File: config.mk
export PLATFORM = asap7
export DESIGN_NAME = adc_responder
export DESIGN_NICKNAME = d
export VERILOG_FILES = /design/src/rtl/adc_responder.sv
export SDC_FILE = /design/constraint.sdc
export NUM_CORES = 1
export LEC_CHECK = 0
export BUFFER_PORTS_ARGS = -buffer_cell BUFx4_ASAP7_75t_R
export CORE_UTILIZATION = 39
export CORNER = BC
export DETAILED_ROUTE_END_ITERATION = 10
export GPL_TIMING_DRIVEN = 0
export HOLD_SLACK_MARGIN = 2.0
export MAX_ROUTING_LAYER = M5
export PLACE_DENSITY = 0.63
export SKIP_CTS_REPAIR_TIMING = 1
export SLEW_MARGIN = 20
export SYNTH_ARGS = -nofsm -noshare
export SYNTH_HDL_FRONTEND = slang
export SYNTH_SLANG_ARGS = --single-unit
File: constraint.sdc
# times in ps, capacitances in fF
create_clock -name clk -period 580 [get_ports clk]
set_clock_uncertainty 20 [all_clocks]
set_input_delay 116 -clock clk [delete_from_list [all_inputs] [get_ports clk]]
set_output_delay 116 -clock clk [all_outputs]
set_load 3 [all_outputs]
File: src/rtl/adc_responder.sv
// adc_responder
//   SPI-slave model of the 12-bit serial ADC that the ADC controller talks to.
//   A rising edge on adc_convst latches sample_in, holds busy for CONV_CYCLES
//   clk cycles, then returns the sample LSB first on adc_sdo, advancing one bit
//   per adc_sck rising edge. During the same frame the first six adc_sck falling
//   edges capture a 6-bit configuration word from adc_sdi (MSB first).
//   All inputs come from registers on clk, so edges are detected against
//   one-cycle-delayed copies and no synchronizers are used.
//
// Optional feature: define ADC_RESP_ERR_EN to build the sticky protocol-error
//   flag. Without it, err is tied to 0.
//
// Ports
//   clk         system clock (also the clock that generates adc_sck/adc_convst)
//   reset       asynchronous, active-low reset
//   adc_convst  conversion trigger, rising edge starts a frame
//   adc_sck     serial clock from the controller
//   adc_sdi     configuration bit stream, MSB first
//   adc_sdo     conversion data, LSB first
//   sample_in   value to "convert", latched at conversion start
//   conf_out    last complete configuration word
//   conf_valid  one-cycle pulse when conf_out updates
//   busy        high while converting
//   err         sticky protocol-error flag
//   state_dbg   current FSM state (0 IDLE, 1 CONVERT, 2 SHIFT, 3 DONE)
module adc_responder #(
  parameter int CONV_CYCLES = 1  // legal range 1..15
) (
  input  logic        clk,
  input  logic        reset,
  input  logic        adc_convst,
  input  logic        adc_sck,
  input  logic        adc_sdi,
  output logic        adc_sdo,
  input  logic [11:0] sample_in,
  output logic [5:0]  conf_out,
  output logic        conf_valid,
  output logic        busy,
  output logic        err,
  output logic [1:0]  state_dbg
);

  typedef enum logic [1:0] {
    S_IDLE    = 2'd0,
    S_CONVERT = 2'd1,
    S_SHIFT   = 2'd2,
    S_DONE    = 2'd3
  } state_t;

  state_t      state, state_nx;
  logic        sck_q, cst_q;
  logic [11:0] data_sr;
  logic [3:0]  rx_cnt;     // 0..12
  logic [2:0]  cf_cnt;     // 0..6
  logic [4:0]  cfg_sr;     // first five config bits; the sixth goes straight to conf_out
  logic [3:0]  conv_cnt;

  logic sck_rise, sck_fall, cst_rise;
  logic shift_rise, shift_fall;

  assign sck_rise = adc_sck & ~sck_q;
  assign sck_fall = ~adc_sck & sck_q;
  assign cst_rise = adc_convst & ~cst_q;

  // A convst rise takes priority: any sck edge on the same clk is dropped.
  assign shift_rise = (state == S_SHIFT) && sck_rise && !cst_rise && (rx_cnt < 4'd12);
  assign shift_fall = (state == S_SHIFT) && sck_fall && !cst_rise && (cf_cnt < 3'd6);

  // State register
  always_ff @(posedge clk or negedge reset) begin
    if (!reset) state <= S_IDLE;
    else        state <= state_nx;
  end

  // Next-state logic
  always_comb begin
    state_nx = state;
    if (cst_rise) begin
      state_nx = S_CONVERT;
    end else begin
      case (state)
        S_CONVERT: if (conv_cnt <= 4'd1) state_nx = S_SHIFT;
        S_SHIFT:   if (shift_rise && rx_cnt == 4'd11) state_nx = S_DONE;
        default:   state_nx = state;
      endcase
    end
  end

  // Outputs decoded from state and registers. data_sr is zero-filled as it
  // shifts, so after the twelfth shift (and after reset) adc_sdo reads 0.
  always_comb begin
    busy      = (state == S_CONVERT);
    adc_sdo   = data_sr[0];
    state_dbg = state;
  end

  // Datapath
  always_ff @(posedge clk or negedge reset) begin
    if (!reset) begin
      sck_q      <= 1'b0;
      cst_q      <= 1'b0;
      data_sr    <= '0;
      rx_cnt     <= '0;
      cf_cnt     <= '0;
      cfg_sr     <= '0;
      conv_cnt   <= '0;
      conf_out   <= '0;
      conf_valid <= 1'b0;
    end else begin
      sck_q      <= adc_sck;
      cst_q      <= adc_convst;
      conf_valid <= 1'b0;
      if (cst_rise) begin
        data_sr  <= sample_in;
        rx_cnt   <= '0;
        cf_cnt   <= '0;
        conv_cnt <= 4'(CONV_CYCLES);
      end else begin
        if (state == S_CONVERT && conv_cnt != 4'd0)
          conv_cnt <= conv_cnt - 4'd1;
        if (shift_rise) begin
          data_sr <= {1'b0, data_sr[11:1]};
          rx_cnt  <= rx_cnt + 4'd1;
        end
        if (shift_fall) begin
          cfg_sr <= {cfg_sr[3:0], adc_sdi};
          cf_cnt <= cf_cnt + 3'd1;
          if (cf_cnt == 3'd5) begin
            conf_out   <= {cfg_sr, adc_sdi};
            conf_valid <= 1'b1;
          end
        end
      end
    end
  end

`ifdef ADC_RESP_ERR_EN
  // Protocol errors: sck rise while converting or after the frame is done,
  // or a new conversion before all twelve bits were read.
  always_ff @(posedge clk or negedge reset) begin
    if (!reset) begin
      err <= 1'b0;
    end else if ((sck_rise && !cst_rise && (state == S_CONVERT || state == S_DONE)) ||
                 (cst_rise && state == S_SHIFT && rx_cnt < 4'd12)) begin
      err <= 1'b1;
    end
  end
`else
  assign err = 1'b0;
`endif

endmodule

Word-level counts from Yosys, hierarchy flattened
Index checks and enable logic that the tools add are counted.
- input port bits: 17
- bits in registers: 39
- word-level logic and storage cells: 61
- eq/ne operators: 6
- $add $sub $neg: 3
- bitwise operators: 7
- $lt $le $gt $ge: 3
- muxes and demuxes: 15
- reduce and logical (&&, ||, !) cells: 17
- operator list (cell ; number):
    $mux 12 ; 2
    $mux 4 ; 4
    $logic_and 1x1->1 ; 8
    $mux 2 ; 3
    $mux 3 ; 2
    $reduce_and 3->1 ; 2
    $reduce_bool 2->1 ; 3
    $add 4x1->4 const B ; 1
    $eq 4x4->1 const B ; 1
    $le 4x1->1 const B ; 1
    $lt 4x4->1 const B ; 1
    $not 1->1 ; 4
    $pmux 2 s2 ; 1
    $reduce_bool 4->1 ; 1
    $sub 4x1->4 const B ; 1
    $add 3x1->3 const B ; 1
    $and 1x1->1 ; 3
    $eq 3x3->1 const B ; 1
    $lt 3x3->1 const B ; 1
    $mux 1 ; 3
    $ne 3x1->1 const B ; 1
    $ne 3x2->1 const B ; 1
    $reduce_bool 3->1 ; 1
    $eq 2x1->1 const B ; 1
    other kinds (3) ; 3

Longest topological paths before layout
Gate-level depths: netlist of the first run.
- depth after elaboration: 9
- mapped depth: 6
- gate-level depth less buffers: 4

Least setup slack after synthesis of the first run
No wires, ideal clock.
- path type: input to register
- start: input adc_convst
- end: register conf_valid
- arrival: 230.2 ps
- slack: 315.2 ps
- buffers on the path: 2
- cell stages on the path: 6
- cells stage by stage: AND2x4 -> OR5x1 -> BUFx6f -> BUFx12f -> OR4x1 -> INVx2
- word-level cells in the longest chain between the ends: 6
- RTL lines (element ; RTL line ; text):
    start, declared ; 31 ; input logic adc_convst,
    $and 1x1->1 * ; 63 ; assign cst_rise = adc_convst & ~cst_q;
    $logic_not 1->1 ; 67 ; assign shift_fall = (state == S_SHIFT) && sck_fall && !cst_rise && (cf_cnt < 3'd6);
    $logic_and 1x1->1 (2 in series) ; 67 ;
    $mux 1 ; 125 ; if (shift_fall) begin
    $mux 1 * ; 113 ; if (cst_rise) begin
    end signal, assigned ; 108 ; conf_valid <= 1'b0;
    end signal, assigned ; 112 ; conf_valid <= 1'b0;
    end signal, assigned ; 130 ; conf_valid <= 1'b1;
    end, declared ; 37 ; output logic conf_valid,
Every way passes the cells marked *; elsewhere a longest branch is shown, timed or not.
A chain may end at the register's enable or synchronous reset.

Worst setup path after layout of the first run
- start: register state[0] (netlist: state_dbg[0])
- end: output busy
- word-level cells in the longest chain between the ends: 1
- RTL lines (element ; RTL line ; text):
    start, declared ; 50 ; state_t state, state_nx;
    start signal, assigned ; 72 ; else state <= state_nx;
    $eq 2x1->1 ; 92 ; busy = (state == S_CONVERT);
    end, declared ; 38 ; output logic busy,
Every way passes these cells.

==> metrics, run 1 <==
synth-to-layout area growth 25.5%; die height 10.3 um; grt total ovfl 0; VDD IR-drop max 0.00190 V; count leader, synth DFFASRHQNx1; M4 usage in global routing 0.0176; # DRC 0; remaining antenna violation count after routing 0; fraction of the mapped netlist area in compound gates 0.205; Setup violations, final 0; largest area contributor in the netlist DFFASRHQNx1; worst setup margin 295 ps; main combinational cell family by area after synthesis compound AO/OA/AOI/OAI gates; Worst R2R End conf_valid; Die X 10.3 um; R2R cell count 6; Mapped Area 27.1 um2; setup TNS 0 ps; fmax 3510 MHz; Simple-Gate Fraction of Synth Area 0.151; share of layout cells above drive strength 1 0.304; die footprint 107 um2; # clock sinks 39; routed wire length 449 um; Top Usage Layer GRT M2; Yosys warnings 1; CTS Buf Count 5; Post-Syn Instances 180; Adder-Cell Fraction of Synth Area 0; Clock Path Buffers 2; relative slew slack 0.751; number of global-route vias before repair 1668; starting density of the core 0.404; # diodes 0; PD cells 8260 nW/um2; M3 Use GR 0.100; detailed placement HPWL 332 um; endpoints failing hold 0; M2 usage 0.123; Hold Crit Class register to register; post-synth top area share 0.546; WS Path Type register to output pin; Pins Over Slew Limit 0; RSZ-0062 raised after global routing false; leading post-synthesis cells by cell area DFFASRHQNx1, OA21x2, AO21x1; Max-Cap Viols 0; routed vias/inst 5.78; drt pass-1 iters 4; worst r2r src cst_q; Worst Path Max Fanout 5; # nets final 269; number of fill cells 382; gr usage total 0.0697; crit path capture type output pin; top_reg_cell synth DFFASRHQNx1; register area share after synthesis 0.546; Distinct cells, synth 29; worst slew pin tran 79.5 ps; Setup crit start kind register; XOR/XNOR share of the synthesized area 0; Tcrit/Tclk final 0.491; Hold Crit Endpoint data_sr[0]; post-route minimum period 285 ps; vias post-DR 1808; CTS Root Cell BUFx2; WP data required 444 ps; Hold Path Depth 1; most frequent cells after synthesis DFFASRHQNx1, INVx1, AO21x1; number of I/O pins 29; FF+latch count, synth 39; clock transition at the registers of the reported paths 27 ps; port buffer count 27; Avg WL per Cell 1.43 um; P_leak 16.0 nW; H-Tree Depth 2; Hold Startpoint data_sr[0]; CTS tree built; worst skew pair latency 39 ps; largest net degree at the start of global routing 40; GPL Wtd Cong 0.557; Core Region 66.9 um2; status finished clean; crit path from state_dbg[0]; Worst R2R Setup Slack 372 ps; DRT iter0 DRCs 24; FP Rows 30; Async SR Flop Fraction 1.00; syn_area_per_cell 0.150 um2; dpl ws 289 ps; CP arrival 149 ps; first-pass GRT wire length 744 um
per-layer routing:
metal / routed length (um) / part of all wire
M7: 0 / 0
M6: 0 / 0
M5: 23 / 0.051
M4: 24 / 0.053
M3: 215 / 0.48
M2: 186 / 0.41
metrics by stage:
step | instances | utilization | hold slack (ps) | power [W] | instance area, um2
6_report | 313 | 0.508 | 19.8 | 0.000281 | 34.0
2_1_floorplan | 218 | - | 18.1 | 0.000200 | 28.7
3_5_place_dp | 305 | 0.497 | 19.7 | 0.000224 | 33.2
5_1_grt | 313 | 0.508 | 22.1 | 0.000291 | 34.0
4_1_cts | 313 | 0.508 | 20.1 | 0.000282 | 34.0
3_3_place_gp | 305 | 0.497 | 19.2 | 0.000223 | 33.2
cells in the final DEF (no fill, tap or decap), drive strengths merged:
cell type	Yosys	final
NOR2	5	5
OR2	5	5
OR5	3	3
AO32	9	9
TIEHI	1	39
AND3	5	5
OAI21	3	3
AND2	6	6
AND4	2	2
OR3	9	9
AO21	16	16
NAND3	1	1
TIELO	1	1
BUF	9	44
OA21	14	14
INV	34	34
DFFASRHQN	39	39
OA211	4	4
OR4	1	1
OAI22	1	1
AOI21	6	6
NAND2	6	6
kinds of logic after synthesis:
| group | Yosys count |
|---|---|
| AOI/OAI and AO/OA | 53 |
| buffers and inverters | 43 |
| DFF | 39 |
| and+or+nand+nor | 43 |
| other | 2 |
layout make-up:
type,instances,area (um2),share of cell area
Tie cell,40,1.75,0.0515
Clock buffer,8,0.744,0.0219
Multi-Input combinational cell,96,9.64,0.284
Inverter,34,1.52,0.0446
Buffer,9,1.04,0.0305
Tap cell,60,1.75,0.0515
Timing Repair Buffer,27,2.76,0.0811
Sequential cell,39,14.8,0.435
power by group:
group	leakage, nW	internal (W)	switching [W]	total, W
clock	0.533	0.0000276	0.0000319	0.0000595
combinational	11.1	0.0000469	0.0000464	0.0000933
sequential	4.38	0.000112	0.0000153	0.000128
total	16.0	0.000187	0.0000936	0.000281
worst max-delay path by stage:
stage                            end  cells after the start  slack, ps
final                           busy                      3        295
after global routing            busy                      3        289
after CTS                       busy                      3        295
after detailed placement  conf_valid                      7        289
after global placement    conf_valid                      7        289
after floorplan           conf_valid                      6        315
worst max-delay path: stages (launching register included):
cell and delay (ps):
DFFASRHQNx1 54, INVx2 14, AND2x2 20, BUFx4 21
flip-flops by register name, summed over array words and instances (netlist names), 2 cells and up:
register,count
data_sr,12
conf_out,6
cfg_sr,5
conv_cnt,4
rx_cnt,4
cf_cnt,3
state_dbg,2
(Power assumes the default switching activity.)
==> run 2: changes to the inputs <==
Settings changed: ABC_AREA set to 1, PLACE_DENSITY 0.63 to 0.62.
Clock period 580 ps to 292 ps, I/O delays scaled along.
==> run 2 against run 1 <==
Net effect: the run now ends with hold timing unresolved; global-route usage increased by 0.27 points; via count increased by 16%; sequential power increased by 130%; first-iteration DRC count decreased by 4.2%; critical path type unchanged.
==> metrics, run 2 <==
Top Registers data_sr x12, conf_out x6, cfg_sr x5; detailed placement HPWL 386 um (+16%); P_leak 19.5 nW (+21%); crit path capture type output pin; M3 wire length 248 um (+15%); Async SR Flop Fraction 1.00 (unchanged); die footprint 126 um2 (+18%); FP Rows 33 (+10%); Top Usage Layer GRT M2; WS Path Type register to output pin; endpoints failing hold 1 (+1); DRT M2 WL 231 um (+24%); Reg with most FFs data_sr; # DRC 0 (unchanged); starting density of the core 0.407 (+0.00243); cell at the slowest stage of the critical path DFFASRHQNx1; number of global-route vias before repair 2029 (+22%); worst skew pair latency 39 ps (about the same); most common cell after layout, fill and taps aside NAND2x1; CP Buf/Inv Count 2 (unchanged); Avg WL per Cell 1.38 um (-4.1%); remaining antenna violation count after routing 0 (unchanged); routed wire length 528 um (+18%); Clock Path Buffers 2 (unchanged); largest net degree at the start of global routing 40 (unchanged); first-pass GRT wire length 905 um (+22%); post-synth top area share 0.444 (-0.102); Hold Crit Class input pin to asynchronous set/reset pin; CTS tree built; Distinct cells, synth 25 (-14%); DRT iter0 DRCs 23 (-4.2%); top_reg_cell synth DFFASRHQNx1; Yosys warnings 1 (unchanged); # clock sinks 39 (unchanged); M3 Use GR 0.105 (+0.00486); Core Region 81.8 um2 (+22%); fmax 4220 MHz; multi-input logic area 15.5 um2 (+61%); Worst R2R Setup Slack 75 ps (-296 ps); die height 11.2 um (+8.8%); WP data required 214 ps (-230 ps); Mapped Area 33.3 um2 (+23%); CP arrival 159 ps (+10 ps); relative slew slack 0.685 (-0.0664); Post-Syn Instances 243 (+35%); M4 wire length 23 um (-4.2%); M4 usage in global routing 0.0136 (-0.00403); H-Tree Depth 2 (unchanged); number of fill cells 464 (+21%); most frequent cells after synthesis NAND2x1, DFFASRHQNx1, INVx1; clock transition at the registers of the reported paths 28 ps (about the same); syn_area_per_cell 0.137 um2 (-8.9%); M2 usage 0.132 (+0.00916); largest area contributor in the netlist DFFASRHQNx1; CTS Buf Count 5 (unchanged); hold slack -1.07 ps (-20.9 ps); vias post-DR 2101 (+16%); Critical Path Max Stage Delay 56 ps (+2 ps); PD cells 19600 nW/um2 (+140%); FF+latch count, synth 39 (unchanged); Setup violations, final 0 (unchanged); drt pass-1 iters 3 (-1); port buffer count 27 (unchanged); routed vias/inst 5.47 (-5.3%); # diodes 0 (unchanged); RSZ-0062 raised after global routing false; placed instance count 374 (+23%); share of layout cells above drive strength 1 0.236 (-0.0685); Tcrit/Tclk final 0.812; max reg flops 12 (unchanged); post-route minimum period 237 ps; gr usage total 0.0724 (+0.00269); most frequent cells in the layout NAND2x1, DFFASRHQNx1, TIEHIx1, INVx1, OAI21x1; Worst Path Max Fanout 6 (+1); synth-to-layout area growth 22.0%; leading post-synthesis cells by cell area DFFASRHQNx1, NAND2x1, OAI21x1; VDD IR-drop max 0.00533 V (+180%); failing checks hold timing; Storage cell area 14.8 um2 (unchanged); Non-Filler Instances 384 (+23%); Setup crit start kind register; GPL Wtd Cong 0.524 (-5.9%); setup TNS 0 ps (unchanged); # nets final 334 (+24%); Die X 11.2 um (+8.8%); Largest delay share family, worst path flip-flops; status finished, violations left; register area share after synthesis 0.444 (-0.102); number of I/O pins 29 (unchanged); Max-Cap Viols 0 (unchanged); CTS Root Cell BUFx2; worst path cell trace INVx2 -> NOR2x1 -> BUFx4; count leader, synth NAND2x1; Pins Over Slew Limit 0 (unchanged); grt total ovfl 0 (unchanged); worst slew pin tran 101 ps (+21.3 ps)
[run 2: cell count changes in the layout (fill, tap and decap cells not counted), moves of 3 or more]
cell	previous run	this run
AND2x2	5	2
AO32x1	9	0
INVx1	32	37
NOR2x1	4	17
AO21x1	16	11
NAND2x1	6	49
BUFx3	3	6
XNOR2x2	0	3
OAI21x1	3	30
OR3x1	9	0
OR2x2	5	0
NAND3x1	1	8
[run 2: power breakdown]
part	internal, W	total [W]	leakage (nW)	switching, W
Sequential	0.000245	0.000299	4.25	0.0000539
Clock	0.0000635	0.000130	0.647	0.0000667
Combinational	0.000160	0.000367	14.6	0.000208
Total	0.000468	0.000796	19.5	0.000328
[run 2: final timing paths]
kind                               from           end  cells past startpoint
max in group asynchronous         reset  state_dbg[1]                      1
min in group clk             adc_convst         cst_q                      2
max                        state_dbg[1]          busy                      3
max reg2reg                       cst_q    data_sr[7]                      6
min                               reset    data_sr[0]                      1
min reg2reg                 conf_out[2]   conf_out[2]                      3
[run 2: stage by stage]
step	utilization	area [um2]	total power [W]	setup WS, ps	hold slack [ps]
global placement	0.484	39.6	0.000669	56.5	24.3
finish	0.496	40.6	0.000796	55.0	-1.07
floorplan	-	34.9	0.000616	93.7	21.5
CTS	0.495	40.5	0.000803	52.6	-0.666
global route	0.496	40.6	0.000831	48.4	3.00
detailed placement	0.484	39.6	0.000673	56.7	24.5
[run 2: final cells by class]
type | count | area share
Multi-Input combinational cell | 150 | 0.382
Sequential cell | 39 | 0.364
Timing Repair Buffer | 29 | 0.0715
Tap cell | 66 | 0.0474
Inverter | 41 | 0.0460
Tie cell | 40 | 0.0431
Buffer | 11 | 0.0248
Clock buffer | 7 | 0.0190
Clock inverter | 1 | 0.00180
[run 2: cells by family (layout without fill, tap and decap cells)]
family | after synthesis | in the layout | synth area share
and+or+nand+nor | 83 | 83 | 0.241
AOI/OAI and AO/OA | 63 | 63 | 0.206
buffers and inverters | 52 | 89 | 0.0863
DFF | 39 | 39 | 0.444
xor gates and xnor gates | 4 | 4 | 0.0193
other | 2 | 40 | 0.00263
[run 2: metal layers]
metal | vias to the layer above | part of all wire
M7 | - | 0
M6 | 0 | 0
M5 | 0 | 0.045
M4 | 23 | 0.044
M3 | 57 | 0.47
M2 | 1161 | 0.44
M1 | 860 | -
==> run 3: changes to the inputs <==
Settings changed: PLACE_DENSITY 0.62 to 0.64.
Clock period 292 ps to 210 ps, I/O delays scaled along.
==> run 3 against run 2 <==
Net effect: the flow now finishes without violations; largest power group unchanged; critical path type is now register to register; setup slack worse by 52 ps; count of clock-buffer cells in the layout stayed put; sequential power grew 39%; first-iteration DRC count rose by 78%.
==> metrics, run 3 (synthesis gave the netlist of run 2 again) <==
DRT iter0 DRCs 41 (+78%); largest net degree at the start of global routing 40 (unchanged); number of global-route vias before repair 2059 (+1.5%); CTS Buf Count 5 (unchanged); GPL Wtd Cong 0.536 (+2.3%); H-Tree Depth 2 (unchanged); # clock sinks 39 (unchanged); PD cells 27200 nW/um2 (+39%); worst setup margin 3.05 ps (-51.9 ps); vias post-DR 2180 (+3.8%); number of fill cells 461 (-0.65%); Reg with most FFs data_sr; gr usage total 0.0728 (+0.000377); Largest delay share family, worst path simple AND/OR/NAND/NOR gates; CP Buf/Inv Count 2 (unchanged); Avg WL per Cell 1.35 um (-1.8%); Hold Crit Class input pin to asynchronous set/reset pin; Core Region 81.8 um2 (unchanged); total power 0.00113 W (+42%); FP Rows 33 (unchanged); # DRC 0 (unchanged); CP arrival 215 ps (+56 ps); die footprint 126 um2 (unchanged); Critical Path Max Stage Delay 58 ps (+2 ps); port buffer count 27 (unchanged); routed wire length 532 um (+0.76%); Setup violations, final 0 (unchanged); R2R cell count 7 (+1); synth-to-layout area growth 24.7%; Clock Path Buffers 2 (unchanged); number of I/O pins 29 (unchanged); status finished clean; most frequent CP cell NAND2x1; Non-Filler Instances 394 (+2.6%); endpoints failing hold 0 (-1); crit path capture type register; detailed placement HPWL 388 um (+0.49%); post-route minimum period 207 ps; Top Registers data_sr x12, conf_out x6, cfg_sr x5; grt total ovfl 0 (unchanged); worst skew pair latency 40 ps (about the same); max reg flops 12 (unchanged); WS Path Type register to register; CTS Root Cell BUFx2; CTS tree built; placed instance count 374 (unchanged); VDD IR-drop max 0.00662 V (+24%); WP data required 218 ps (+5 ps); worst slew pin tran 76.0 ps (-24.8 ps); Pins Over Slew Limit 0 (unchanged); most common cell after layout, fill and taps aside NAND2x1; setup TNS 0 ps (unchanged); hold slack 1.59 ps (+2.66 ps); worst path cell trace INVx2 -> NOR2x1 -> NAND2x1 -> NOR2x2 -> BUFx6f -> NAND2x1 -> OA21x2; relative slew slack 0.763 (+0.0775); first-pass GRT wire length 915 um (+1.1%); starting density of the core 0.407 (unchanged); drt pass-1 iters 2 (-1); # nets final 344 (+3.0%); routed vias/inst 5.53 (+1.1%); # diodes 0 (unchanged); dpl ws -8.88 ps (-65.6 ps); most frequent cells in the layout NAND2x1, DFFASRHQNx1, TIEHIx1, INVx1, OAI21x1; share of layout cells above drive strength 1 0.262 (+0.0263); Setup crit start kind register; Worst Path Max Fanout 10 (+4); P_leak 20.2 nW (+3.8%); remaining antenna violation count after routing 0 (unchanged); WP depth 7 (+4); RSZ-0062 raised after global routing true; die height 11.2 um (unchanged); Max-Cap Viols 0 (unchanged); Die X 11.2 um (unchanged); Tcrit/Tclk final 0.985; fmax 4830 MHz; cell at the slowest stage of the critical path DFFASRHQNx1; clock transition at the registers of the reported paths 27 ps (about the same)
## run 3: layout make-up
cell class / instances / area [um2] / area share
Timing Repair Buffer: 39 / 3.73 / 0.0900
Sequential cell: 39 / 14.8 / 0.356
Clock buffer: 7 / 0.773 / 0.0186
Tie cell: 40 / 1.75 / 0.0422
Buffer: 11 / 1.01 / 0.0242
Inverter: 41 / 1.87 / 0.0450
Clock inverter: 1 / 0.0729 / 0.00176
Multi-Input combinational cell: 150 / 15.6 / 0.376
Tap cell: 66 / 1.92 / 0.0464
## run 3: path summary, 6_finish.rpt
kind,from,end,slack [ps]
min reg2reg,conf_out[4],conf_out[4],25
max reg2reg,state_dbg[0],cf_cnt[0],3
max,state_dbg[0],cf_cnt[0],3
min,reset,data_sr[9],2
max in group asynchronous,reset,conv_cnt[3],145
min in group clk,sample_in[11],data_sr[11],7
## run 3: where the power goes
group	internal, W	switching, W	leakage, nW
clock network	0.0000884	0.0000956	0.647
logic	0.000234	0.000295	15.3
registers	0.000341	0.0000749	4.25
## run 3: per-stage QoR
stage / cell area, um2 / util
floorplan: 34.9 / -
global placement: 39.6 / 0.484
detailed placement: 39.6 / 0.484
CTS: 40.5 / 0.495
global route: 41.5 / 0.507
finish: 41.5 / 0.507
## run 3: metal layers
metal	part of all wire	wire, um	track usage	vias up
M4	0.049	26	0.0145	27
M2	0.44	233	0.136	1195
M6	0	0	-	0
M5	0.043	23	0.0211	0
M3	0.47	248	0.103	78
M7	0	0	-	-
M1	-	-	-	880
